`config.mk`:
```
export PLATFORM = asap7
export DESIGN_NAME = id_ex_stage
export DESIGN_NICKNAME = d
export VERILOG_FILES = /design/src/rtl/datapath_pkg.sv /design/src/rtl/load_use_detect.sv /design/src/rtl/id_ex_stage.sv
export SDC_FILE = /design/constraint.sdc
export NUM_CORES = 1
export LEC_CHECK = 0
export BUFFER_PORTS_ARGS = -buffer_cell BUFx2_ASAP7_75t_R
export CAP_MARGIN = 40
export CORE_AREA = 1 1 10.9 11.1
export CORNER = TC
export DETAILED_ROUTE_END_ITERATION = 7
export DIE_AREA = 0 0 11.9 12.1
export PLACE_DENSITY_LB_ADDON = 0.15
export SYNTH_ARGS = -nofsm -noshare
export SYNTH_HDL_FRONTEND = slang
export SYNTH_HIERARCHICAL = 1
export SYNTH_MINIMUM_KEEP_SIZE = 0
export SYNTH_SLANG_ARGS = --single-unit
```
`constraint.sdc`:
```
# times in ps, capacitances in fF
create_clock -name clk -period 375 [get_ports clk]
set_clock_uncertainty 20 [all_clocks]
set_input_delay 56.25 -clock clk [delete_from_list [all_inputs] [get_ports clk]]
set_output_delay 56.25 -clock clk [all_outputs]
set_load 2 [all_outputs]
```
`src/rtl/datapath_pkg.sv`:
```
// Shared definitions for the 16-bit MIPS pipelined datapath.
//   DW / RW / AOPW : datapath, register-index and ALU-opcode widths
//   alu_op_e       : ALU opcode encodings
//   ctrl_t         : control bundle carried down the pipe
//   BUBBLE_CTRL    : control bundle of a no-op bubble (all zeros)
package datapath_pkg;

    localparam int unsigned DW   = 16;
    localparam int unsigned RW   = 3;
    localparam int unsigned AOPW = 3;

    typedef enum logic [AOPW-1:0] {
        ALU_ADD = 3'd0,
        ALU_SUB = 3'd1,
        ALU_AND = 3'd2,
        ALU_OR  = 3'd3,
        ALU_XOR = 3'd4,
        ALU_SLT = 3'd5,
        ALU_SLL = 3'd6,
        ALU_SRL = 3'd7
    } alu_op_e;

    typedef struct packed {
        logic            mem_read;
        logic            mem_write;
        logic            reg_write;
        logic            alu_src_reg;
        logic [AOPW-1:0] alu_op;
    } ctrl_t;

    localparam ctrl_t BUBBLE_CTRL = '0;

endpackage

```
`src/rtl/load_use_detect.sv`:
```
// Combinational load-use hazard detector.
//   ex_valid/ex_mem_read/ex_rd : instruction currently in EX
//   id_valid/id_rs/id_rt/id_uses_rs/id_uses_rt : instruction in ID
//   hz : ID reads the register the EX load is about to write (r0 excluded)
module load_use_detect
    import datapath_pkg::*;
(
    input  logic          ex_valid,
    input  logic          ex_mem_read,
    input  logic [RW-1:0] ex_rd,
    input  logic          id_valid,
    input  logic [RW-1:0] id_rs,
    input  logic [RW-1:0] id_rt,
    input  logic          id_uses_rs,
    input  logic          id_uses_rt,
    output logic          hz
);

    always_comb begin
        hz = ex_valid & ex_mem_read & id_valid & (ex_rd != '0) &
             ((id_uses_rs & (id_rs == ex_rd)) | (id_uses_rt & (id_rt == ex_rd)));
    end

endmodule

```
`src/rtl/id_ex_stage.sv`:
```
// ID/EX pipeline register with load-use stall and branch-flush bubbles.
//   Inputs : decoded operands, immediate, indices and control from ID,
//            flush (wrong-path ID instruction), ex_hold (downstream stall)
//   Outputs: stall (hold PC and IF/ID), registered EX fields, operand-mux
//            select/enable, saturating count of load-use bubbles
module id_ex_stage
    import datapath_pkg::*;
#(
    parameter int unsigned CNTW = 16
) (
    input  logic            clk,
    input  logic            rst_n,
    input  logic            id_valid,
    input  logic [DW-1:0]   id_rs_data,
    input  logic [DW-1:0]   id_rt_data,
    input  logic [DW-1:0]   id_imm,
    input  logic [RW-1:0]   id_rs,
    input  logic [RW-1:0]   id_rt,
    input  logic [RW-1:0]   id_rd,
    input  logic            id_uses_rs,
    input  logic            id_uses_rt,
    input  logic            id_alu_src_reg,
    input  logic            id_mem_read,
    input  logic            id_mem_write,
    input  logic            id_reg_write,
    input  logic [AOPW-1:0] id_alu_op,
    input  logic            flush,
    input  logic            ex_hold,
    output logic            stall,
    output logic            ex_valid,
    output logic [DW-1:0]   ex_rs_data,
    output logic [DW-1:0]   ex_rt_data,
    output logic [DW-1:0]   ex_imm,
    output logic [RW-1:0]   ex_rd,
    output logic            ex_mux_sel,
    output logic            ex_mux_en,
    output logic            ex_mem_read,
    output logic            ex_mem_write,
    output logic            ex_reg_write,
    output logic [AOPW-1:0] ex_alu_op,
    output logic [CNTW-1:0] stall_count
);

    logic            valid_q, valid_d;
    logic [DW-1:0]   rs_data_q, rs_data_d;
    logic [DW-1:0]   rt_data_q, rt_data_d;
    logic [DW-1:0]   imm_q, imm_d;
    logic [RW-1:0]   rd_q, rd_d;
    ctrl_t           ctrl_q, ctrl_d;
    logic            flush_pend_q, flush_pend_d;
    logic [CNTW-1:0] stall_count_q, stall_count_d;
    logic            hz;

    load_use_detect u_load_use_detect (
        .ex_valid    (valid_q),
        .ex_mem_read (ctrl_q.mem_read),
        .ex_rd       (rd_q),
        .id_valid    (id_valid),
        .id_rs       (id_rs),
        .id_rt       (id_rt),
        .id_uses_rs  (id_uses_rs),
        .id_uses_rt  (id_uses_rt),
        .hz          (hz)
    );

    // A flushed (or pending-flush) ID instruction is discarded anyway, so its
    // hazard must not hold the front end.
    always_comb begin
        stall = rst_n & ((hz & ~flush & ~flush_pend_q) | ex_hold);
    end

    always_comb begin
        valid_d       = valid_q;
        rs_data_d     = rs_data_q;
        rt_data_d     = rt_data_q;
        imm_d         = imm_q;
        rd_d          = rd_q;
        ctrl_d        = ctrl_q;
        flush_pend_d  = flush_pend_q;
        stall_count_d = stall_count_q;

        if (ex_hold) begin
            // Remember a flush that arrives while frozen so the bubble is
            // still inserted once the hold releases.
            if (flush) begin
                flush_pend_d = 1'b1;
            end
        end else if (flush || flush_pend_q || hz) begin
            valid_d      = 1'b0;
            rs_data_d    = '0;
            rt_data_d    = '0;
            imm_d        = '0;
            rd_d         = '0;
            ctrl_d       = BUBBLE_CTRL;
            flush_pend_d = 1'b0;
            if (!(flush || flush_pend_q) && (stall_count_q != '1)) begin
                stall_count_d = stall_count_q + {{(CNTW-1){1'b0}}, 1'b1};
            end
        end else begin
            valid_d            = id_valid;
            rs_data_d          = id_rs_data;
            rt_data_d          = id_rt_data;
            imm_d              = id_imm;
            rd_d               = id_rd;
            ctrl_d.mem_read    = id_mem_read;
            ctrl_d.mem_write   = id_mem_write;
            ctrl_d.reg_write   = id_reg_write;
            ctrl_d.alu_src_reg = id_alu_src_reg;
            ctrl_d.alu_op      = id_alu_op;
        end
    end

    always_ff @(posedge clk) begin
        if (!rst_n) begin
            valid_q       <= 1'b0;
            rs_data_q     <= '0;
            rt_data_q     <= '0;
            imm_q         <= '0;
            rd_q          <= '0;
            ctrl_q        <= BUBBLE_CTRL;
            flush_pend_q  <= 1'b0;
            stall_count_q <= '0;
        end else begin
            valid_q       <= valid_d;
            rs_data_q     <= rs_data_d;
            rt_data_q     <= rt_data_d;
            imm_q         <= imm_d;
            rd_q          <= rd_d;
            ctrl_q        <= ctrl_d;
            flush_pend_q  <= flush_pend_d;
            stall_count_q <= stall_count_d;
        end
    end

    assign ex_valid     = valid_q;
    assign ex_rs_data   = rs_data_q;
    assign ex_rt_data   = rt_data_q;
    assign ex_imm       = imm_q;
    assign ex_rd        = rd_q;
    assign ex_mux_sel   = ctrl_q.alu_src_reg;
    assign ex_mux_en    = valid_q;
    assign ex_mem_read  = ctrl_q.mem_read;
    assign ex_mem_write = ctrl_q.mem_write;
    assign ex_reg_write = ctrl_q.reg_write;
    assign ex_alu_op    = ctrl_q.alu_op;
    assign stall_count  = stall_count_q;

endmodule

```
## Yosys cells after proc, flatten, opt, wreduce, memory -nomap -nowiden

Index checks and enable logic that the tools add are counted.

- Eq/ne operators: 4
- Bitwise operators: 14
- Reductions and logical operators: 8
- Muxes and demuxes: 9
- Add/subtract/negate cells: 1

Operators with widths:

| kind | count |
|---|---|
| 2-to-1 mux 16 bit | 3 |
| adder 16 x 1 -> 16 bit, second input constant | 1 |
| inequality test 16 bit, second input constant | 1 |
| bitwise AND 1 bit | 9 |
| 2-to-1 mux 7 bit | 1 |
| equality test 3 bit | 2 |
| 2-to-1 mux 1 bit | 4 |
| 2-to-1 mux 3 bit | 1 |
| inverter 1 bit | 3 |
| AND reduction 3 bit | 1 |
| nonzero test 3 bit | 1 |
| logical OR 1 bit | 2 |
| inequality test 2 bit, second input constant | 1 |
| OR 1 bit | 2 |
| AND reduction 2 bit | 1 |
| nonzero test 2 bit | 1 |
| logical AND 1 bit | 1 |
| logical NOT 1 bit | 1 |

- Output and inout port bits: 77
- Input bits: 71
- Logic and storage cells: 48
- Register bits after elaboration: 76

## Logic depth before layout (Yosys ltp)

Gate-level depths: netlist (run 1).

- Word-level depth: 8
- Gate-level depth with buffers: 10
- Gate-level depth less buffers: 9

## Hierarchy

Netlist (run 1), hierarchy kept.

By module, submodules not included:

| module | seq. area each (um2) | cells an instance | area each (um2) | times used |
|---|---|---|---|---|
| id_ex_stage | 22.162 | 297 | 40.620 | 1 |
| load_use_detect | 0.000 | 11 | 1.516 | 1 |

## Worst setup path before layout (run 1)

Ideal clock, no wire load.

- Path type: register -> register
- Start point: register rd_q[2], in the netlist ex_rd[2]
- End point: register stall_count_q[15], in the netlist stall_count[15]
- Path slack: -8.9 ps
- Data arrival time: 343.0 ps
- Period minus slack after synthesis: 383.9 ps
- Required time: 334.1 ps
- Cell stages (with the launch flop): 11
- Library setup time: 20.9 ps
- Path buffers: 1
- Cell sequence: DFFHQNx1 INVx1 XNOR2x1 AND4x1 OA21x2 INVx1 OR4x2 OR4x1 BUFx6f OR4x1 AOI21x1

- Cells in the longest elaborated chain, start to end: 6
- Elaborated cells between the ends (all ways): 10
- Classes of those cells: eq/ne: 2; bitwise: 5; reduce/logical: 3

Ends and longest elaborated chain:

| what | line | source |
|---|---|---|
| start: declaration | id_ex_stage.sv:48 | `logic [RW-1:0] rd_q, rd_d;` |
| start signal: assignment | id_ex_stage.sv:128 | `rd_q <= rd_d;` |
| equality test 3 bit | load_use_detect.sv:21 | `((id_uses_rs & (id_rs == ex_rd)) \| (id_uses_rt & (id_rt == ex_rd)));` |
| bitwise AND 1 bit | load_use_detect.sv:21 |  |
| OR 1 bit | load_use_detect.sv:21 |  |
| bitwise AND 1 bit (*) | load_use_detect.sv:20 | `hz = ex_valid & ex_mem_read & id_valid & (ex_rd != '0) &` |
| net hz | id_ex_stage.sv:52 | `logic hz;` |
| logical OR 1 bit (*) | id_ex_stage.sv:88 | `end else if (flush \|\| flush_pend_q \|\| hz) begin` |
| AND reduction 3 bit (no source line) (*) | -- |  |
| end signal: assignment | id_ex_stage.sv:131 | `stall_count_q <= stall_count_d;` |
| end: declaration | id_ex_stage.sv:51 | `logic [CNTW-1:0] stall_count_q, stall_count_d;` |

Mark *: on every way through the listed nets, which the timed path passes. The rest lies on a longest branch.
A chain may end at the register's enable or synchronous reset.

## Worst setup path in the final report (run 1)

- Start point: register rd_q[1], in the netlist ex_rd[1]
- End point: register stall_count_q[10], in the netlist stall_count[10]

Same word-level chain as after synthesis.

==> results of run 1 <==
[flip-flops by register name, indices dropped and copies added, names as in the netlist]
register and flops:
ex_rd 3, ex_alu_op 3, ex_mem_write 1, stall_count 16, flush_pend_q 1, ex_imm 16
ex_mux_en 1, ex_rt_data 16, ex_mux_sel 1, ex_mem_read 1, ex_reg_write 1, ex_rs_data 16
[through the flow]
stage	power, mW	utilization
after floorplan	0.286	-
after global placement	0.308	0.554
after detailed placement	0.308	0.554
after CTS	0.487	0.652
after global routing	0.501	0.661
final	0.487	0.661
[worst paths after layout]
kind                                       from         endpoint  slack (ps)  cells past startpoint
worst min-delay path              id_rt_data[7]    ex_rt_data[7]          16                      4
worst max register to register         ex_rd[1]  stall_count[10]         0.2                     10
worst min register to register  stall_count[15]  stall_count[15]          37                      1
worst max-delay path                   ex_rd[1]  stall_count[10]         0.2                     10
[power by group through the flow]
stage                     combinational (mW)  sequential, mW  clock, mW
final                                 0.0698           0.249      0.168
after global routing                  0.0731           0.249      0.179
after CTS                             0.0673           0.249      0.171
after detailed placement              0.0483           0.260          0
after global placement                0.0479           0.260          0
after floorplan                       0.0263           0.260          0
[repair_timing]
item,4_1_cts,5_1_grt
gates resized for setup,2,0
endpoints found under the setup margin,1,6
setup buffers,0,0
hold buffers,107,12
pin swaps,4,3
hold endpoints to repair,60,7
[Yosys cell counts]
master                 n  area, µm²
OR5x1_ASAP7_75t_R      2      0.233
AND3x1_ASAP7_75t_R     5      0.437
XNOR2x1_ASAP7_75t_R    4      0.700
AO32x1_ASAP7_75t_R    59       6.88
OA21x2_ASAP7_75t_R     3      0.306
INVx1_ASAP7_75t_R     80       3.50
NOR2x1_ASAP7_75t_R     2      0.175
OR2x2_ASAP7_75t_R      1     0.0875
OAI21x1_ASAP7_75t_R    6      0.700
BUFx6f_ASAP7_75t_R     1      0.146
AO21x1_ASAP7_75t_R     3      0.262
NAND2x1_ASAP7_75t_R    2      0.175
AND5x1_ASAP7_75t_R     1      0.117
BUFx2_ASAP7_75t_R     22       1.60
OA211x2_ASAP7_75t_R    8      0.933
AND2x2_ASAP7_75t_R     5      0.437
AOI21x1_ASAP7_75t_R    1      0.117
OR4x1_ASAP7_75t_R      5      0.510
NOR3x1_ASAP7_75t_R     1      0.160
OR3x1_ASAP7_75t_R      7      0.612
DFFHQNx1_ASAP7_75t_R  76       22.2
AND4x1_ASAP7_75t_R     4      0.408
OR4x2_ASAP7_75t_R      3      0.350
XNOR2x2_ASAP7_75t_R    7       1.12
[worst max-delay path, stage by stage, from the launching register on]
cell                  delay, ps
DFFHQNx1_ASAP7_75t_R         59
INVx2_ASAP7_75t_R            20
XNOR2x1_ASAP7_75t_R          25
AND4x1_ASAP7_75t_R           31
OA21x2_ASAP7_75t_R           27
INVx1_ASAP7_75t_R            12
OR4x2_ASAP7_75t_R            48
OR4x1_ASAP7_75t_R            51
BUFx3_ASAP7_75t_R            29
OAI21x1_ASAP7_75t_R          11
OA211x2_ASAP7_75t_R          28
[layout by cell type, fill, tap and decap left out, types with 2 or more instances in the layout]
master                instances
AO32x1_ASAP7_75t_R           59
AO21x1_ASAP7_75t_R            3
BUFx3_ASAP7_75t_R             8
INVx3_ASAP7_75t_R             2
NAND2x1_ASAP7_75t_R           2
INVx2_ASAP7_75t_R             3
OR3x1_ASAP7_75t_R             7
OAI21x1_ASAP7_75t_R           6
OR4x1_ASAP7_75t_R             5
NOR2x1_ASAP7_75t_R            2
AND2x2_ASAP7_75t_R            5
AND4x1_ASAP7_75t_R            4
OA21x2_ASAP7_75t_R            3
AND3x1_ASAP7_75t_R            5
INVx1_ASAP7_75t_R            77
XNOR2x1_ASAP7_75t_R           4
BUFx10_ASAP7_75t_R            2
DFFHQNx1_ASAP7_75t_R         76
BUFx6f_ASAP7_75t_R            3
XNOR2x2_ASAP7_75t_R           7
OR4x2_ASAP7_75t_R             3
OR5x1_ASAP7_75t_R             2
BUFx2_ASAP7_75t_R           274
OA211x2_ASAP7_75t_R           8
[cell families (layout without fill, tap and decap cells)]
| kind of cell | after synthesis | in the layout | synth area share |
|---|---|---|---|
| DFF | 76 | 76 | 0.526 |
| xor gates and xnor gates | 11 | 11 | 0.0433 |
| AOI/OAI and AO/OA | 80 | 80 | 0.218 |
| and+or+nand+nor | 38 | 38 | 0.0879 |
| buffers and inverters | 103 | 372 | 0.125 |
[per-layer routing]
layer	vias up	global-route usage
M1	1601	-
M2	1979	0.177
M3	314	0.181
M4	99	0.0510
M5	0	0.0480
M6	0	0
M7	-	0
[layout make-up]
cell class                 instances  share of cell area
multi-input combinational        129               0.227
clock inverter                     3             0.00404
sequential                        76               0.341
timing repair buffer             276               0.315
clock buffer                      13              0.0249
tap                               74              0.0332
inverter                          80              0.0546
==> impl_metrics.tcl, run 1 <==
set metrics [dict create \
    placed_cells_incl_taps 517 \
    syn_nets 379 \
    report.final.hold_viol_count 0 \
    max_rail_drop_vdd_mv 2.40 \
    register_area_um2 22.2 \
    drt-initial-drc-count 82 \
    outcome "complete, no violations" \
    m2_length_um 340 \
    clock_latency_on_the_worst_skew_pair_ps 66 \
    final-max-slew-violation-count 0 \
    sequentialPowerShare 0.511 \
    worstHoldPathType "input port to register" \
    place.port_buffers 147 \
    m4_length_um 134 \
    p_leak_nw 60.8 \
    final_cell_area_um2 64.9 \
    boundaryPins 148 \
    clock-sinks 76 \
    end_kind "register" \
    arrival_ps 408 \
    tns_ps 0 \
    cts_inserted_buffers 9 \
    starting_utilization_of_the_core_area 0.429 \
    worst_slew_pin_slew_ps 221 \
    layout-drive-gt1-share 0.558 \
    floorplan.core_area_um2 98.2 \
    tritoncts "done" \
    worstSetupPathType "register to register" \
    min_period_ps 375 \
    highest-signal-layer "M5" \
    gp_routability_congestion 0.553 \
    detail_route.vias_per_cell 6.13 \
    filler_cell_count 500 \
    drt_first_pass_iters 4 \
    yosysUniqueCellTypes 24 \
    p_sw_mw 0.119 \
    headroom_to_the_max_slew_limit 0.311 \
    clkTransAtPathRegs_ps 40 \
    synth.avg_cell_area_um2 0.137 \
    floorplan.rows 37 \
    drc 0 \
    via_count_of_the_first_global_routing_pass 3983 \
    grt_util_all_layers 0.0927 \
    ant_diodes 0 \
    switching_share 0.244 \
    synth_area_um2 42.1 \
    setup_repair_after_global_routing_missed_its_margin "yes" \
    placement.setup.worst_slack_ps 0.0611 \
    detail-route-antenna-nets 0 \
    floorplan.die.width_um 11.9 \
    m3_wirelength_um 523 \
    pwr_density_cell_nw_per_um2 7500 \
    fin_cells 651 \
    p_clk_frac 0.346 \
    critPathLaunchType "register" \
    synth_seq_cells 76 \
    grt_first_pass_wirelength_mm 1.71 \
    cp_max_fo 5 \
    finalSetupViolCount 0 \
    total_of_warnings_raised_by_yosys 33 \
    synthCells 308 \
    globalRouteOverflowTotal 0 \
    root_buffer "BUFx2_ASAP7_75t_R" \
    die_area_um2 144 \
    routedWlPerCell_um 1.65 \
    grt_start_max_net_pins 76 \
    multi_input_area_um2 14.7 \
    vias_after_detailed_routing 3993 \
    internal_power_mw 0.368 \
    depth_of_the_cts_h_tree 3 \
    max_freq_ghz 2.67 \
    crit_required_ps 408 \
    period_share 0.999 \
    fin_nets 643 \
    comb_power_share 0.143 \
    area_growth_syn_to_layout_pct 54.1 \
    cap_violations 0 \
    dp.final_hpwl_um 733 \
    synth_sequential_area_ratio 0.526 \
    hold-worst-slack_ps 16.4 \
    cts_buffer_depth 2 \
    cell_area_after_placement_um2 54.4 \
    final_setup_margin_ps 0.204 \
    floorplan.die.height_um 12.1 \
    drt_wl_total_mm 1.08 \
]
(Power assumes the default switching activity.)
==> inputs of run 2 (changes only) <==
--- a/config.mk
+++ b/config.mk
@@ -12,6 +12,7 @@
 export DETAILED_ROUTE_END_ITERATION = 7
 export DIE_AREA = 0 0 11.9 12.1
 export PLACE_DENSITY_LB_ADDON = 0.15
+export SLEW_MARGIN = 20
 export SYNTH_ARGS = -nofsm -noshare
 export SYNTH_HDL_FRONTEND = slang
 export SYNTH_HIERARCHICAL = 1
==> constraint.sdc (replaced) <==
# times in ps, capacitances in fF
create_clock -name clk -period 375 [get_ports clk]
set_clock_uncertainty 20 [all_clocks]
set_input_delay 37.5 -clock clk [delete_from_list [all_inputs] [get_ports clk]]
set_output_delay 37.5 -clock clk [all_outputs]
set_load 2 [all_outputs]
==> run 2 against run 1 <==
Net effect:
- core utilization rose by 4.1 points
- largest power group unchanged
- critical path type unchanged
- sequential share of layout area fell by 2.0 points
- largest cell class is now buffers
- global-route usage rose by 0.47 points
==> impl_metrics.tcl, run 2 (same netlist as run 1, synthesis figures left out) <==
set metrics [dict create \
    outcome "complete, no violations" \
    worst_slew_pin_slew_ps 89.7 \
    switching_share 0.260 \
    via_count_of_the_first_global_routing_pass 4007 \
    register_area_um2 22.2 \
    pwr_density_cell_nw_per_um2 6730 \
    internal_power_mw 0.343 \
    cp_cell_sequence "INVx2 -> XNOR2x1 -> AND4x1 -> OA21x2 -> INVx1 -> OR4x2 -> OR4x1 -> BUFx3 -> OAI21x1 -> AND3x1" \
    area_growth_syn_to_layout_pct 63.6 \
    layout_commonest_cell "BUFx2_ASAP7_75t_R" \
    cts_setup_buffers 0 \
    end_kind "register" \
    post-layout-total-power_mw 0.464 \
    detail-route-antenna-nets 0 \
    multi_input_area_um2 14.7 \
    starting_utilization_of_the_core_area 0.429 \
    sequentialPowerShare 0.537 \
    comb_power_share 0.169 \
    depth_of_the_cts_h_tree 3 \
    cts_inserted_buffers 9 \
    worstSetupPathType "register to register" \
    p_leak_nw 66.8 \
    layout-drive-gt1-share 0.601 \
    clkTransAtPathRegs_ps 40 \
    p_sw_mw 0.120 \
    max_freq_ghz 2.69 \
    drt-initial-drc-count 137 \
    critPathLaunchType "register" \
    crit_required_ps 408 \
    worstHoldPathType "input port to register" \
    routedWlPerCell_um 1.72 \
    grt_first_pass_wirelength_mm 1.78 \
    period_share 0.991 \
    cts_buffer_depth 2 \
    ant_diodes 0 \
    cp_max_fo 5 \
    min_period_ps 372 \
    die_area_um2 144 \
    tritoncts "done" \
    detail_route.vias_per_cell 6.07 \
    filler_cell_count 485 \
    headroom_to_the_max_slew_limit 0.720 \
    fin_nets 705 \
    floorplan.die.width_um 11.9 \
    drt_first_pass_iters 4 \
    dp.final_hpwl_um 756 \
    placement.setup.worst_slack_ps 8.43 \
    final_setup_margin_ps 3.20 \
    floorplan.core_area_um2 98.2 \
    layout_common_cells "335 x BUFx2_ASAP7_75t_R, 77 x INVx1_ASAP7_75t_R, 76 x DFFHQNx1_ASAP7_75t_R, 59 x AO32x1_ASAP7_75t_R, 11 x BUFx3_ASAP7_75t_R" \
    floorplan.die.height_um 12.1 \
    setup_repair_after_global_routing_missed_its_margin "yes" \
    place.port_buffers 147 \
    boundaryPins 148 \
    fin_util 0.702 \
    p_clk_frac 0.294 \
    tns_ps 0 \
    arrival_ps 405 \
    clock-sinks 76 \
    drt_wl_total_mm 1.23 \
    m4_length_um 136 \
    root_buffer "BUFx2_ASAP7_75t_R" \
    finalSetupViolCount 0 \
    m3_wirelength_um 620 \
    m2_length_um 376 \
    final-max-slew-violation-count 0 \
    floorplan.rows 37 \
    timing.critical_path.slowest_stage_cell "DFFHQNx1_ASAP7_75t_R" \
    critical_path.max_stage_delay_ps 59 \
    grt_util_all_layers 0.0974 \
    vias_after_detailed_routing 4331 \
    drc 0 \
    gp_routability_congestion 0.563 \
    globalRouteOverflowTotal 0 \
    grt_start_max_net_pins 43 \
    report.final.hold_viol_count 0 \
    clock_latency_on_the_worst_skew_pair_ps 66 \
    cap_violations 0 \
    max_rail_drop_vdd_mv 2.23 \
]
## run 2: changes by cell type in the layout (fill, tap and decap cells not counted)
cell                previous run  this run
BUFx6f_ASAP7_75t_R             3         2
BUFx10_ASAP7_75t_R             2         1
INVx6_ASAP7_75t_R              1         0
INVx3_ASAP7_75t_R              2         3
BUFx2_ASAP7_75t_R            274       335
BUFx3_ASAP7_75t_R              8        11
BUFx24_ASAP7_75t_R             1         0
BUFx4f_ASAP7_75t_R             1         2
## run 2: cell type report
cell class,count,share of cell area
Timing Repair Buffer,338,0.362
Sequential cell,76,0.322
Clock buffer,13,0.0169
Inverter,80,0.0514
Multi-Input combinational cell,129,0.214
Clock inverter,3,0.00317
Tap cell,74,0.0313
## run 2: power by group through the flow
stage	sequential (mW)	combinational [mW]	clock, mW
after floorplan	0.260	0.0263	0
after global placement	0.260	0.0483	0
after detailed placement	0.260	0.0486	0
after CTS	0.249	0.0655	0.135
after global routing	0.249	0.0818	0.144
final	0.249	0.0783	0.136
## run 2: final timing paths
kind	startpoint	to	slack, ps	depth (start not counted)
max	ex_rd[2]	stall_count[13]	3	10
min	id_mem_write	ex_mem_write	14	5
max reg2reg	ex_rd[2]	stall_count[13]	3	10
min reg2reg	stall_count[15]	stall_count[15]	37	1
## run 2: metrics by stage
stage               hold slack [ps]  instances  instance area (µm²)
floorplan                      24.1        308                 42.2
global placement               36.6        518                 54.4
detailed placement             37.8        518                 54.4
CTS                           -36.2        642                 63.7
global route                   8.46        713                 68.9
finish                         14.4        713                 68.9
## run 2: critical path: cells and delay by family, from the launching register on
family | cells | cell delay [ps]
and+or+nand+nor | 4 | 154
buffers and inverters | 3 | 60
DFF | 1 | 59
AOI/OAI and AO/OA | 2 | 37
xor gates and xnor gates | 1 | 26
## run 2: routing by layer
| metal | part of all wire | vias to the layer above | global-route usage |
|---|---|---|---|
| M1 | - | 1723 | - |
| M2 | 0.31 | 2206 | 0.191 |
| M3 | 0.50 | 299 | 0.185 |
| M4 | 0.11 | 103 | 0.0478 |
| M5 | 0.077 | 0 | 0.0591 |
| M6 | 0 | 0 | 0 |
| M7 | 0 | - | 0 |
## run 2: timing repair
action / CTS / global route
endpoints found under the hold margin: 60 / 24
gates resized for setup: 0 / 2
hold buffers: 108 / 71
endpoints found under the setup margin: 0 / 4
